<file path="config.mk">
export PLATFORM = asap7
export DESIGN_NAME = nmr_bstrm_rle_expander
export DESIGN_NICKNAME = d
export VERILOG_FILES = /design/src/rtl/nmr_bstrm_rle_expander.sv
export SDC_FILE = /design/constraint.sdc
export NUM_CORES = 1
export LEC_CHECK = 0
export ABC_AREA = 1
export CAP_MARGIN = 10
export CORE_MARGIN = 1
export CORE_UTILIZATION = 61
export CORNER = BC
export DETAILED_ROUTE_END_ITERATION = 6
export DONT_BUFFER_PORTS = 1
export GPL_TIMING_DRIVEN = 0
export PLACE_DENSITY = 0.79
export SLEW_MARGIN = 0
export SYNTH_ARGS = -nofsm -noshare
export SYNTH_HDL_FRONTEND = slang
export SYNTH_SLANG_ARGS = --single-unit
export TNS_END_PERCENT = 20
</file>
<file path="constraint.sdc">
# times in ps, capacitances in fF
create_clock -name CLK -period 420 [get_ports CLK]
set_clock_uncertainty 15 [all_clocks]
set_input_delay 42 -clock CLK [delete_from_list [all_inputs] [get_ports CLK]]
set_output_delay 42 -clock CLK [all_outputs]
set_load 0.5 [all_outputs]
</file>
<file path="src/rtl/nmr_bstrm_rle_expander.sv">
// Run-length expander: turns {count, pattern} FIFO entries into count+1 consecutive pattern words for the bitstream player.
// Optional macro RLE_UNDERFLOW_CNT_EN adds a saturating 16-bit underflow cycle counter output.
module nmr_bstrm_rle_expander #(
    parameter int BUS_WIDTH = 32,
    parameter int CNT_WIDTH = 16
) (
    input  logic                           CLK,
    input  logic                           RST,
    input  logic [BUS_WIDTH+CNT_WIDTH-1:0] in_data,
    input  logic                           in_empty,
    output logic                           in_rdreq,
    output logic [BUS_WIDTH-1:0]           out_data,
    output logic                           out_valid,
    input  logic                           out_rdreq,
    input  logic                           flush,
    output logic                           underflow
`ifdef RLE_UNDERFLOW_CNT_EN
    ,
    output logic [15:0]                    underflow_cnt
`endif
);

    typedef enum logic [1:0] {
        IDLE  = 2'd0,
        RUN   = 2'd1,
        STALL = 2'd2
    } state_t;

    localparam logic [CNT_WIDTH-1:0] CNT_ONE = {{(CNT_WIDTH-1){1'b0}}, 1'b1};

    state_t               state, state_nxt;
    logic [BUS_WIDTH-1:0] pat_q;
    logic [CNT_WIDTH-1:0] rem_q;
    logic                 underflow_q;

    logic                 load;
    logic                 dec;
    logic                 stall_enter;
    logic                 stall_strobe;
    logic                 last_word;

    assign last_word = (rem_q == '0);

    // NOTE: sequential state uses non-blocking assignments so every register samples pre-edge values.
    always_ff @(posedge CLK or posedge RST) begin
        if (RST) begin
            state <= IDLE;
        end else begin
            state <= state_nxt;
        end
    end

    always_comb begin
        state_nxt = state;
        if (flush) begin
            state_nxt = IDLE;
        end else begin
            case (state)
                IDLE:    if (load)        state_nxt = RUN;
                RUN:     if (stall_enter) state_nxt = STALL;
                STALL:   if (load)        state_nxt = RUN;
                default:                  state_nxt = IDLE;
            endcase
        end
    end

    // NOTE: every combinational output gets a default first so no path can infer a latch.
    always_comb begin
        load         = 1'b0;
        dec          = 1'b0;
        stall_enter  = 1'b0;
        stall_strobe = 1'b0;
        if (!flush) begin
            case (state)
                IDLE: load = !in_empty;
                RUN: begin
                    if (out_rdreq) begin
                        if (!last_word)     dec         = 1'b1;
                        else if (!in_empty) load        = 1'b1;
                        else                stall_enter = 1'b1;
                    end
                end
                STALL: begin
                    load         = !in_empty;
                    stall_strobe = out_rdreq;
                end
                default: ;
            endcase
        end
        // The FIFO must never be popped while reset is held, even though IDLE would otherwise prime.
        in_rdreq  = load & ~RST;
        out_valid = (state != IDLE);
        out_data  = out_valid ? pat_q : '0;
    end

    always_ff @(posedge CLK or posedge RST) begin
        if (RST) begin
            pat_q       <= '0;
            rem_q       <= '0;
            underflow_q <= 1'b0;
        end else if (flush) begin
            pat_q       <= '0;
            rem_q       <= '0;
            underflow_q <= 1'b0;
        end else begin
            if (load) begin
                pat_q <= in_data[BUS_WIDTH-1:0];
                rem_q <= in_data[BUS_WIDTH +: CNT_WIDTH];
            end else if (dec) begin
                rem_q <= rem_q - CNT_ONE;
            end
            if (stall_enter || stall_strobe) begin
                underflow_q <= 1'b1;
            end
        end
    end

    assign underflow = underflow_q;

`ifdef RLE_UNDERFLOW_CNT_EN
    logic [15:0] ucnt_q;

    always_ff @(posedge CLK or posedge RST) begin
        if (RST) begin
            ucnt_q <= '0;
        end else if (flush) begin
            ucnt_q <= '0;
        end else if ((stall_enter || stall_strobe) && (ucnt_q != 16'hFFFF)) begin
            ucnt_q <= ucnt_q + 16'd1;
        end
    end

    assign underflow_cnt = ucnt_q;
`endif

endmodule

</file>
==> results.toml, run 1 <==
[run_status]
outcome = "completed"

[worst_setup_path]
worst_r2r_path_depth = 10
r2r_slack_ps = 128
crit_path_end_kind = "output pin"
cp.required_ps = 363
worst_ep_arrival_time_ps = 276
worst-setup-path-type = "reg2out"
startpoint_types = "register"
critical_path.reg2reg.endpoint = "pat_q[26]"
timing.critical_path.fanout_max = 10
ff_to_ff_start = "rem_q[1]"

[clock_network]
cts_tree = "done"
clkTransAtPathRegs_ps = 37
cts_resized = 0
h-tree-depth = 2
tritoncts_sink_count = 51
cts_setup_buffers = 0
cts-buffers-inserted = 5
ctsRootBufferMaster = "BUFx2"
clk-insertion-delay-late_ps = 44
post_cts_hold_buffer_count = 86
clk_path_buf_depth = 2

[sta]
setup-violations-final = 0
hold_violations = 0
worst_max_slew_margin_expressed_relative_to_the_limit_pct = 64.48
final_period_util_pct = 79.37
final-max-slew-violation-count = 0
holdWs_ps = 3.811
rsz0062_at_grt = "no"
timing.fmax_ghz = 3.000
timing_worst_slew_pin_value_ps = 113.7
totalNegativeSetupSlack_ps = 0
min_period_ps = 333.3

[yosys]
syn_inst = 355
post_synth.cell_area_avg_um2 = 0.1284
synth_top_area_share_pct = 42.40
synth_top_cells_by_count = "NOR2x1 (114), DFFASRHQNx1 (51), INVx1 (46), NAND2x1 (45), AO21x1 (35)"
yosys.area.top_type = "DFFASRHQNx1"
ys_dominant_reg_cell = "DFFASRHQNx1"
synth-async-reset-ratio_pct = 100.0
synth_warnings = 1
ys_ff_latch = 51
synth.lib_cells_used.distinct = 19
synth_area_um2 = 45.59
yosys.cell_count.top_type = "NOR2x1"
yosysSeqAreaShare_pct = 42.40
synthTopCellsByArea = "DFFASRHQNx1 (42%), NOR2x1 (22%), NAND2x1 (8.6%)"

[detailed_routing]
routed-via-count = 3328
drt-vias-per-instance = 5.911
routed_wirelength_um = 901
drcViolationCount = 0
iteration_count_of_the_initial_detailed_routing_pass = 3
drtIter0Drc = 42
antenna_violating_nets_post_route = 0
routedWlPerCell_um = 1.600

[die]
initial_utilization_pct = 63.44
coreArea_um2 = 71.86
die_height_um = 10.65
top_level_ports = 88
rows = 31
fp.dieW_um = 10.65
dieArea_um2 = 113.3

[cells_and_area]
fin_util_pct = 79.43
fill_cells = 352
layout.cells.non_filler = 563
drive_above_1_share_pct = 25.75
finalNetCount = 553
antenna_diode_instance_count = 0
synthToLayoutAreaGrowth_pct = 25.20

[power]
p_leak_nw = 26.41
power_density_relative_to_cell_area_nw_per_um2 = 10340
max-vdd-ir-drop_v = 0.002859

[hold_path]
hold_end = "pat_q[13]"
hold-path-cell-count = 3
hold_class = "in2reg"
min-delay-start = "in_data[13]"

[placed_design]
port_buffers = 0
detailedPlacementHpwl_um = 622.5
place.detailed.instances = 469
place_congestion = 0.5250

[run]
drv_cap = 0

[grt]
number_of_global_route_vias_before_repair = 3315
grt_usage_pct = 10.15
wire_length_of_the_first_global_routing_pass_um = 1479
maximum_number_of_pins_on_one_net_before_global_route_repair = 21
grt_remaining_overflow = 0
==> power breakdown <==
group / total (mW) / internal (mW) / switching, mW
clock: 0.0944 / 0.0312 / 0.0633
combinational: 0.318 / 0.135 / 0.183
sequential: 0.178 / 0.153 / 0.0243
total: 0.590 / 0.319 / 0.271
==> final cells by class <==
cell class              instances  area [um2]  area share [%]
flip-flops and latches         51       19.33           33.87
plain buffers                  14       1.166           2.043
inverters                      47       2.070           3.627
multi-input cells             242       22.98           40.26
clock inverters                 2      0.1895          0.3321
clock buffers                   6      0.5395          0.9451
well taps                      62       1.808           3.167
repair buffers                 88       6.765           11.85
tie cells                      51       2.231           3.908
==> state kept, by name, indices dropped and copies added (netlist names) <==
name,cells
underflow,1
rem_q,16
pat_q,32
state,2
==> cells by family after synthesis <==
family / after synthesis / share of synthesized area [%]
other cells: 1 / 0.09594
simple gates: 172 / 34.06
xor+xnor: 8 / 2.814
flops: 51 / 42.40
compound gates: 62 / 13.53
buf+inv: 61 / 7.099
==> through the flow <==
step | total power, mW | area (um2) | setup slack (ps)
global route | 0.6109 | 57.08 | 76.95
floorplan | 0.4542 | 47.78 | 164.2
finish | 0.5902 | 57.08 | 86.66
CTS | 0.5908 | 57.08 | 89.71
global placement | 0.4723 | 49.59 | 142.6
detailed placement | 0.4767 | 50.08 | 140.7
==> how the worst max path moves through the flow <==
| stage | from | to | slack [ps] | cells past startpoint |
|---|---|---|---|---|
| 3_3_place_gp | rem_q[0] | in_rdreq | 143 | 7 |
| 2_1_floorplan | rem_q[1] | in_rdreq | 164 | 7 |
| 6_report | rem_q[1] | in_rdreq | 87 | 7 |
| 3_5_place_dp | rem_q[1] | rem_q[1] | 141 | 10 |
| 4_1_cts | rem_q[1] | in_rdreq | 90 | 7 |
| 5_1_grt | rem_q[1] | in_rdreq | 77 | 7 |
==> worst max-delay path, stage by stage, from the launching register on <==
cell	delay, ps
DFFASRHQNx1	58
NAND2x2	20
NOR2x2	17
NAND2x2	22
NOR3x1	16
OAI21x1	37
BUFx2	42
NOR2x1	13
==> per-layer routing <==
metal / wire, um / vias up / global-route usage [%]
M1: - / 1311 / -
M2: 294 / 1770 / 20.05
M3: 468 / 196 / 22.52
M4: 91 / 51 / 3.246
M5: 46 / 0 / 3.451
M6: 0 / 0 / 0
M7: 0 / - / 0
==> placed cells by master, fill, tap and decap left out, drive strengths merged <==
master and count:
AO21 35, OA21 3, AND3 1, AOI21 5, BUF 108, TIEHI 51
OAI21 19, INV 49, AND2 3, XOR2 8, DFFASRHQN 51, NOR3 3
NOR2 116, OR4 2, NAND2 47
Note: power is estimated with default switching activity, not from simulation.
==> run 2: changes to the inputs <==
Settings changed: ABC_AREA 1 to 0, CORE_UTILIZATION 61 to 57, PLACE_DENSITY 0.79 to 0.78.
Clock period 420 ps to 300 ps, I/O delays scaled along.
==> run 2 against run 1 <==
Via count up 11%. Final cell count rose by 3.9%. Clock-buffer cell count grew 1. Utilization increased by 2.3 points. Hold slack got worse by 1.5 ps. Critical path type unchanged. Routed wire length is 17% higher. Setup slack worse by 57 ps. Die area is 0.39% lower.
==> results.toml, run 2 <==
[clock_network]
clk_path_buf_depth = 2
ctsRootBufferMaster = "BUFx2"
clk-insertion-delay-late_ps = 42
clkTransAtPathRegs_ps = 32
cts_tree = "done"
cts-buffers-inserted = 5
tritoncts_sink_count = 51
h-tree-depth = 2

[yosys]
ys_ff_latch = 51
post_synth.cell_area_avg_um2 = 0.1350
synth_top_area_share_pct = 45.60
syn_inst = 314
synthTopCellsByArea = "DFFASRHQNx1 (46%), AO21x1 (9.1%), NOR2x1 (7.2%)"
synth_area_um2 = 42.40
yosysSeqAreaShare_pct = 45.60
synth.lib_cells_used.distinct = 31
synth-async-reset-ratio_pct = 100.0
yosys.cell_count.top_type = "DFFASRHQNx1"
ys_dominant_reg_cell = "DFFASRHQNx1"
synth_warnings = 1
yosys.area.top_type = "DFFASRHQNx1"
synth_top_cells_by_count = "DFFASRHQNx1 (51), INVx1 (46), AO21x1 (44), NOR2x1 (35), OR3x1 (32)"

[worst_setup_path]
worst-setup-path-type = "reg2out"
crit_path_max_incr_delay_ps = 56
crit_path_top_delay_cell = "DFFASRHQNx1"
crit_path_end_kind = "output pin"
cp.required_ps = 255
crit_path_cells = "INVx1, AND5x1, AO21x1, BUFx6f, BUFx12f, AND2x2"
worst_ep_arrival_time_ps = 225
startpoint_types = "register"
worst_r2r_path_depth = 8
timing.critical_path.fanout_max = 19

[sta]
final_period_util_pct = 90.03
hold_violations = 0
min_period_ps = 270.1
holdWs_ps = 2.327
worst_max_slew_margin_expressed_relative_to_the_limit_pct = 79.56
timing.fmax_ghz = 3.702
setup-violations-final = 0
rsz0062_at_grt = "no"
timing_worst_slew_pin_value_ps = 65.41
totalNegativeSetupSlack_ps = 0
final-max-slew-violation-count = 0

[die]
die_height_um = 10.62
initial_utilization_pct = 59.00
top_level_ports = 88
coreArea_um2 = 71.86
fp.dieW_um = 10.62
dieArea_um2 = 112.9
rows = 31

[detailed_routing]
drcViolationCount = 0
wl_m2_um = 321
m3RoutedLength_um = 540
drtIter0Drc = 90
wl_m4_um = 142
drt-vias-per-instance = 6.306
antenna_violating_nets_post_route = 0
routed_wirelength_um = 1054
routedWlPerCell_um = 1.802
iteration_count_of_the_initial_detailed_routing_pass = 3
routed-via-count = 3689

[grt]
number_of_global_route_vias_before_repair = 3500
grt_remaining_overflow = 0
grt_usage_pct = 10.81
wire_length_of_the_first_global_routing_pass_um = 1580
maximum_number_of_pins_on_one_net_before_global_route_repair = 23

[cells_and_area]
max_reg_flops = 32
top_regs = "pat_q x32, rem_q x16, state x2"
layout.cells.non_filler = 585
finalNetCount = 575
synthToLayoutAreaGrowth_pct = 38.58
fin_util_pct = 81.76
design_area_um2 = 58.76
antenna_diode_instance_count = 0
final_cell_mix = "BUFx2 (153), DFFASRHQNx1 (51), TIEHIx1 (51)"
drive_above_1_share_pct = 41.11
layout_commonest_cell = "BUFx2"
largest_register_by_flop_count = "pat_q"

[placed_design]
port_buffers = 0
post_detailed_placement_cell_area_um2 = 46.86
place.detailed.instances = 428
place_congestion = 0.5157
detailedPlacementHpwl_um = 643.7

[power]
power_density_relative_to_cell_area_nw_per_um2 = 13570
p_leak_nw = 29.89
max-vdd-ir-drop_v = 0.003812

[hold_path]
hold_class = "in2reg"
hold-path-cell-count = 3

[run]
drv_cap = 0

[run_status]
outcome = "completed"
run 2: cell count changes after synthesis, moves of 11 or more:
cell / change
NAND2x1: -33
NOR2x1: -79
OR3x1: +32
AND2x2: +11
OAI21x1: -17
OA21x2: +12
run 2: cell families after synthesis:
logic type	Yosys count	share of synthesized area, %
buffers and inverters	65	8.872
xor gates and xnor gates	3	1.135
AOI/OAI and AO/OA	84	20.43
other	1	0.1032
DFF	51	45.60
and+or+nand+nor	110	23.87
run 2: path summary, 6_finish.rpt:
path	from	to	slack, ps
max	state[0]	in_rdreq	30
min	out_rdreq	state[1]	2
max reg2reg	rem_q[10]	rem_q[1]	38
min reg2reg	rem_q[12]	rem_q[12]	30
max in group asynchronous	RST	rem_q[11]	231
min in group asynchronous	RST	pat_q[17]	7
run 2: metal layers:
metal	up-vias	part of all wire (%)	track usage, %
M6	0	0	0
M4	55	13	3.665
M3	317	51	22.77
M5	0	4.7	3.360
M1	1407	-	-
M7	-	0	0
M2	1910	30	22.94
run 2: power breakdown:
| group | internal [mW] | total (mW) | leakage (nW) | switching [mW] |
|---|---|---|---|---|
| Clock | 0.0625 | 0.144 | 0.647 | 0.0814 |
| Sequential | 0.233 | 0.266 | 5.40 | 0.0333 |
| Combinational | 0.215 | 0.387 | 23.8 | 0.173 |
run 2: what timing repair did:
action	CTS	global route
pin swaps	1	0
gates cloned	0	0
endpoints found under the setup margin	1	1
hold buffers	101	36
endpoints found under the hold margin	65	36
setup buffers	8	5
gates resized for setup	0	0
run 2: final cells by class:
cell class	count	area (um2)
timing repair buffer	152	11.59
clock inverter	1	0.07290
clock buffer	7	0.7727
buffer	18	1.677
tie	51	2.231
multi-input combinational	197	19.26
tap	62	1.808
fill	308	13.11
inverter	46	2.012
sequential	51	19.33
run 2: critical path, delay by kind of cell (launching register included):
family	cells	cell delay, ps
simple gates	2	51
flops	1	56
compound gates	1	18
buf+inv	3	54
run 2: metrics by stage:
stage | total power [mW] | setup slack (ps)
2_1_floorplan | 0.5416 | 47.47
3_3_place_gp | 0.5629 | 34.00
3_5_place_dp | 0.5691 | 31.93
4_1_cts | 0.7716 | 4.160
5_1_grt | 0.8209 | 23.56
6_report | 0.7976 | 29.90
==> run 3: changes to the inputs <==
Settings changed: BUFFER_PORTS_ARGS set to -buffer_cell BUFx2_ASAP7_75t_R, CORE_MARGIN 1 to 1.5, CORE_UTILIZATION 57 to 49, DONT_BUFFER_PORTS 1 to not set, PLACE_DENSITY 0.78 to 0.79.
==> run 3 against run 2 <==
Non-clock buffer count increased by 34. Die area is 34% higher. Combinational power fell by 6.7%. Clock power decreased by 9.7%. Global-route usage is 2.2 points lower. Power down 4.4%. Hold slack worse by 1.0 ps. Largest power group unchanged.
==> results.toml, run 3 (synthesized netlist as in run 2, its figures left out) <==
[clock_network]
h-tree-depth = 2
cts-buffers-inserted = 5
cts_resized = 0
clkTransAtPathRegs_ps = 41
cts_tree = "done"
ctsRootBufferMaster = "BUFx2"
clk_path_buf_depth = 2
clk-insertion-delay-late_ps = 46
tritoncts_sink_count = 51

[detailed_routing]
routed-via-count = 3797
iteration_count_of_the_initial_detailed_routing_pass = 3
antenna_violating_nets_post_route = 0
routed_wirelength_um = 1092
drtIter0Drc = 143
routedWlPerCell_um = 1.747
drt-vias-per-instance = 6.075
drcViolationCount = 0

[die]
rows = 34
coreArea_um2 = 85.26
dieArea_um2 = 151.3
fp.dieW_um = 12.30
top_level_ports = 88
initial_utilization_pct = 49.73
die_height_um = 12.30

[hold_path]
hold-path-cell-count = 4
hold_end = "pat_q[8]"
hold_class = "in2reg"
min-delay-start = "in_data[8]"

[worst_setup_path]
startpoint_types = "register"
worst_r2r_path_depth = 8
crit_path_top_delay_cell = "DFFASRHQNx1"
critical_path_buf_inv_count = 3
timing.critical_path.fanout_max = 19
crit_path_end_kind = "output pin"
crit_path_cells = "AND5x2, AND4x2, AO21x1, BUFx6f, BUFx12f, AND2x2, BUFx2"
worst_ep_arrival_time_ps = 246
crit_path_max_incr_delay_ps = 54
r2r_slack_ps = 33
critical_path.reg2reg.endpoint = "rem_q[1]"
ff_to_ff_start = "rem_q[4]"
cpLargestDelayFamily = "simple AND/OR/NAND/NOR gates"
cp.required_ps = 255
worst-setup-path-type = "reg2out"

[cells_and_area]
top_regs = "pat_q x32, rem_q x16, state x2"
max_reg_flops = 32
fill_cells = 414
layout_commonest_cell = "BUFx2"
antenna_diode_instance_count = 0
drive_above_1_share_pct = 44.70
final_cell_mix = "BUFx2 (194), DFFASRHQNx1 (51), TIEHIx1 (51)"
synthToLayoutAreaGrowth_pct = 45.12
layout.cells.non_filler = 625
largest_register_by_flop_count = "pat_q"
finalNetCount = 609
fin_util_pct = 72.16

[sta]
rsz0062_at_grt = "no"
timing_worst_slew_pin_value_ps = 66.36
worst_max_slew_margin_expressed_relative_to_the_limit_pct = 79.26
hold_violations = 0
final_period_util_pct = 97.08
final-max-slew-violation-count = 0
setup-violations-final = 0
timing.fmax_ghz = 3.433
min_period_ps = 291.3
totalNegativeSetupSlack_ps = 0

[grt]
grt_remaining_overflow = 0
number_of_global_route_vias_before_repair = 3595
grt_usage_pct = 8.605
wire_length_of_the_first_global_routing_pass_um = 1711
maximum_number_of_pins_on_one_net_before_global_route_repair = 22

[run]
drv_cap = 0

[power]
share_clk_of_total_power_pct = 17.1
power_density_relative_to_cell_area_nw_per_um2 = 12400
power.switching_fraction_pct = 39.05
cellInternalPower_mw = 0.4649
pwr-share-seq_pct = 35.7
p_leak_nw = 30.85
max-vdd-ir-drop_v = 0.004002
comb_power_share_pct = 47.3
power.switching_mw = 0.2979

[placed_design]
place.detailed.instances = 521
port_buffers = 86
detailedPlacementHpwl_um = 742.6
place_congestion = 0.5388

[run_status]
outcome = "completed"
[run 3: cell types whose count changed in the layout (fill, tap and decap cells not counted), sizes merged]
cell,change
BUF,+32
CKINVDC,+1
INV,+1
[run 3: area by class of cell]
| cell class | instances | area (um2) | share of cell area, % |
|---|---|---|---|
| sequential | 51 | 19.33 | 31.42 |
| inverter | 46 | 2.012 | 3.270 |
| clock inverter | 3 | 0.5249 | 0.8531 |
| buffer | 18 | 1.677 | 2.725 |
| multi-input combinational | 197 | 19.26 | 31.30 |
| tie | 51 | 2.231 | 3.626 |
| timing repair buffer | 186 | 14.14 | 22.99 |
| tap | 68 | 1.983 | 3.223 |
| clock buffer | 5 | 0.3645 | 0.5924 |
[run 3: tightest hold or removal path, delay by kind of cell]
family	cells	cell delay, ps
buffers and inverters	3	35
AOI/OAI and AO/OA	1	14
[run 3: worst max path at each step]
| stage | from | to | slack (ps) | cells past startpoint |
|---|---|---|---|---|
| after floorplan | rem_q[0] | in_rdreq | 47 | 7 |
| after global placement | rem_q[0] | in_rdreq | 21 | 8 |
| after detailed placement | rem_q[0] | in_rdreq | 21 | 8 |
| after CTS | rem_q[4] | in_rdreq | 12 | 7 |
| after global routing | rem_q[4] | in_rdreq | 3 | 7 |
| final | rem_q[4] | in_rdreq | 9 | 7 |
[run 3: per-stage QoR]
stage               cell area [um2]  setup slack (ps)  total power [mW]  hold slack, ps
floorplan                     44.59             47.47            0.5416           17.92
global placement              52.84             20.84            0.5882           23.46
detailed placement            53.57             20.52            0.5953           23.56
CTS                           61.02             11.68            0.7581           1.533
global route                  61.53             2.678            0.7856          0.1680
finish                        61.53             8.746            0.7628           1.331
[run 3: power groups by stage]
| stage | logic (mW) | registers, mW | clock network [mW] |
|---|---|---|---|
| floorplan | 0.264 | 0.277 | 0 |
| global placement | 0.306 | 0.282 | 0 |
| detailed placement | 0.313 | 0.282 | 0 |
| CTS | 0.356 | 0.272 | 0.130 |
| global route | 0.374 | 0.275 | 0.137 |
| finish | 0.361 | 0.272 | 0.130 |
[run 3: metal layers]
layer | wire [um] | track usage [%] | up-vias
M7 | 0 | 0 | -
M6 | 0 | 0 | 0
M5 | 40 | 2.234 | 0
M4 | 118 | 2.223 | 44
M3 | 546 | 17.92 | 288
M2 | 387 | 19.38 | 1990
M1 | - | - | 1475
[run 3: timing repair]
item | in CTS | in global routing
endpoints found under the hold margin | 68 | 7
setup buffers | 5 | 0
hold buffers | 85 | 7
setup endpoints to repair | 1 | 0
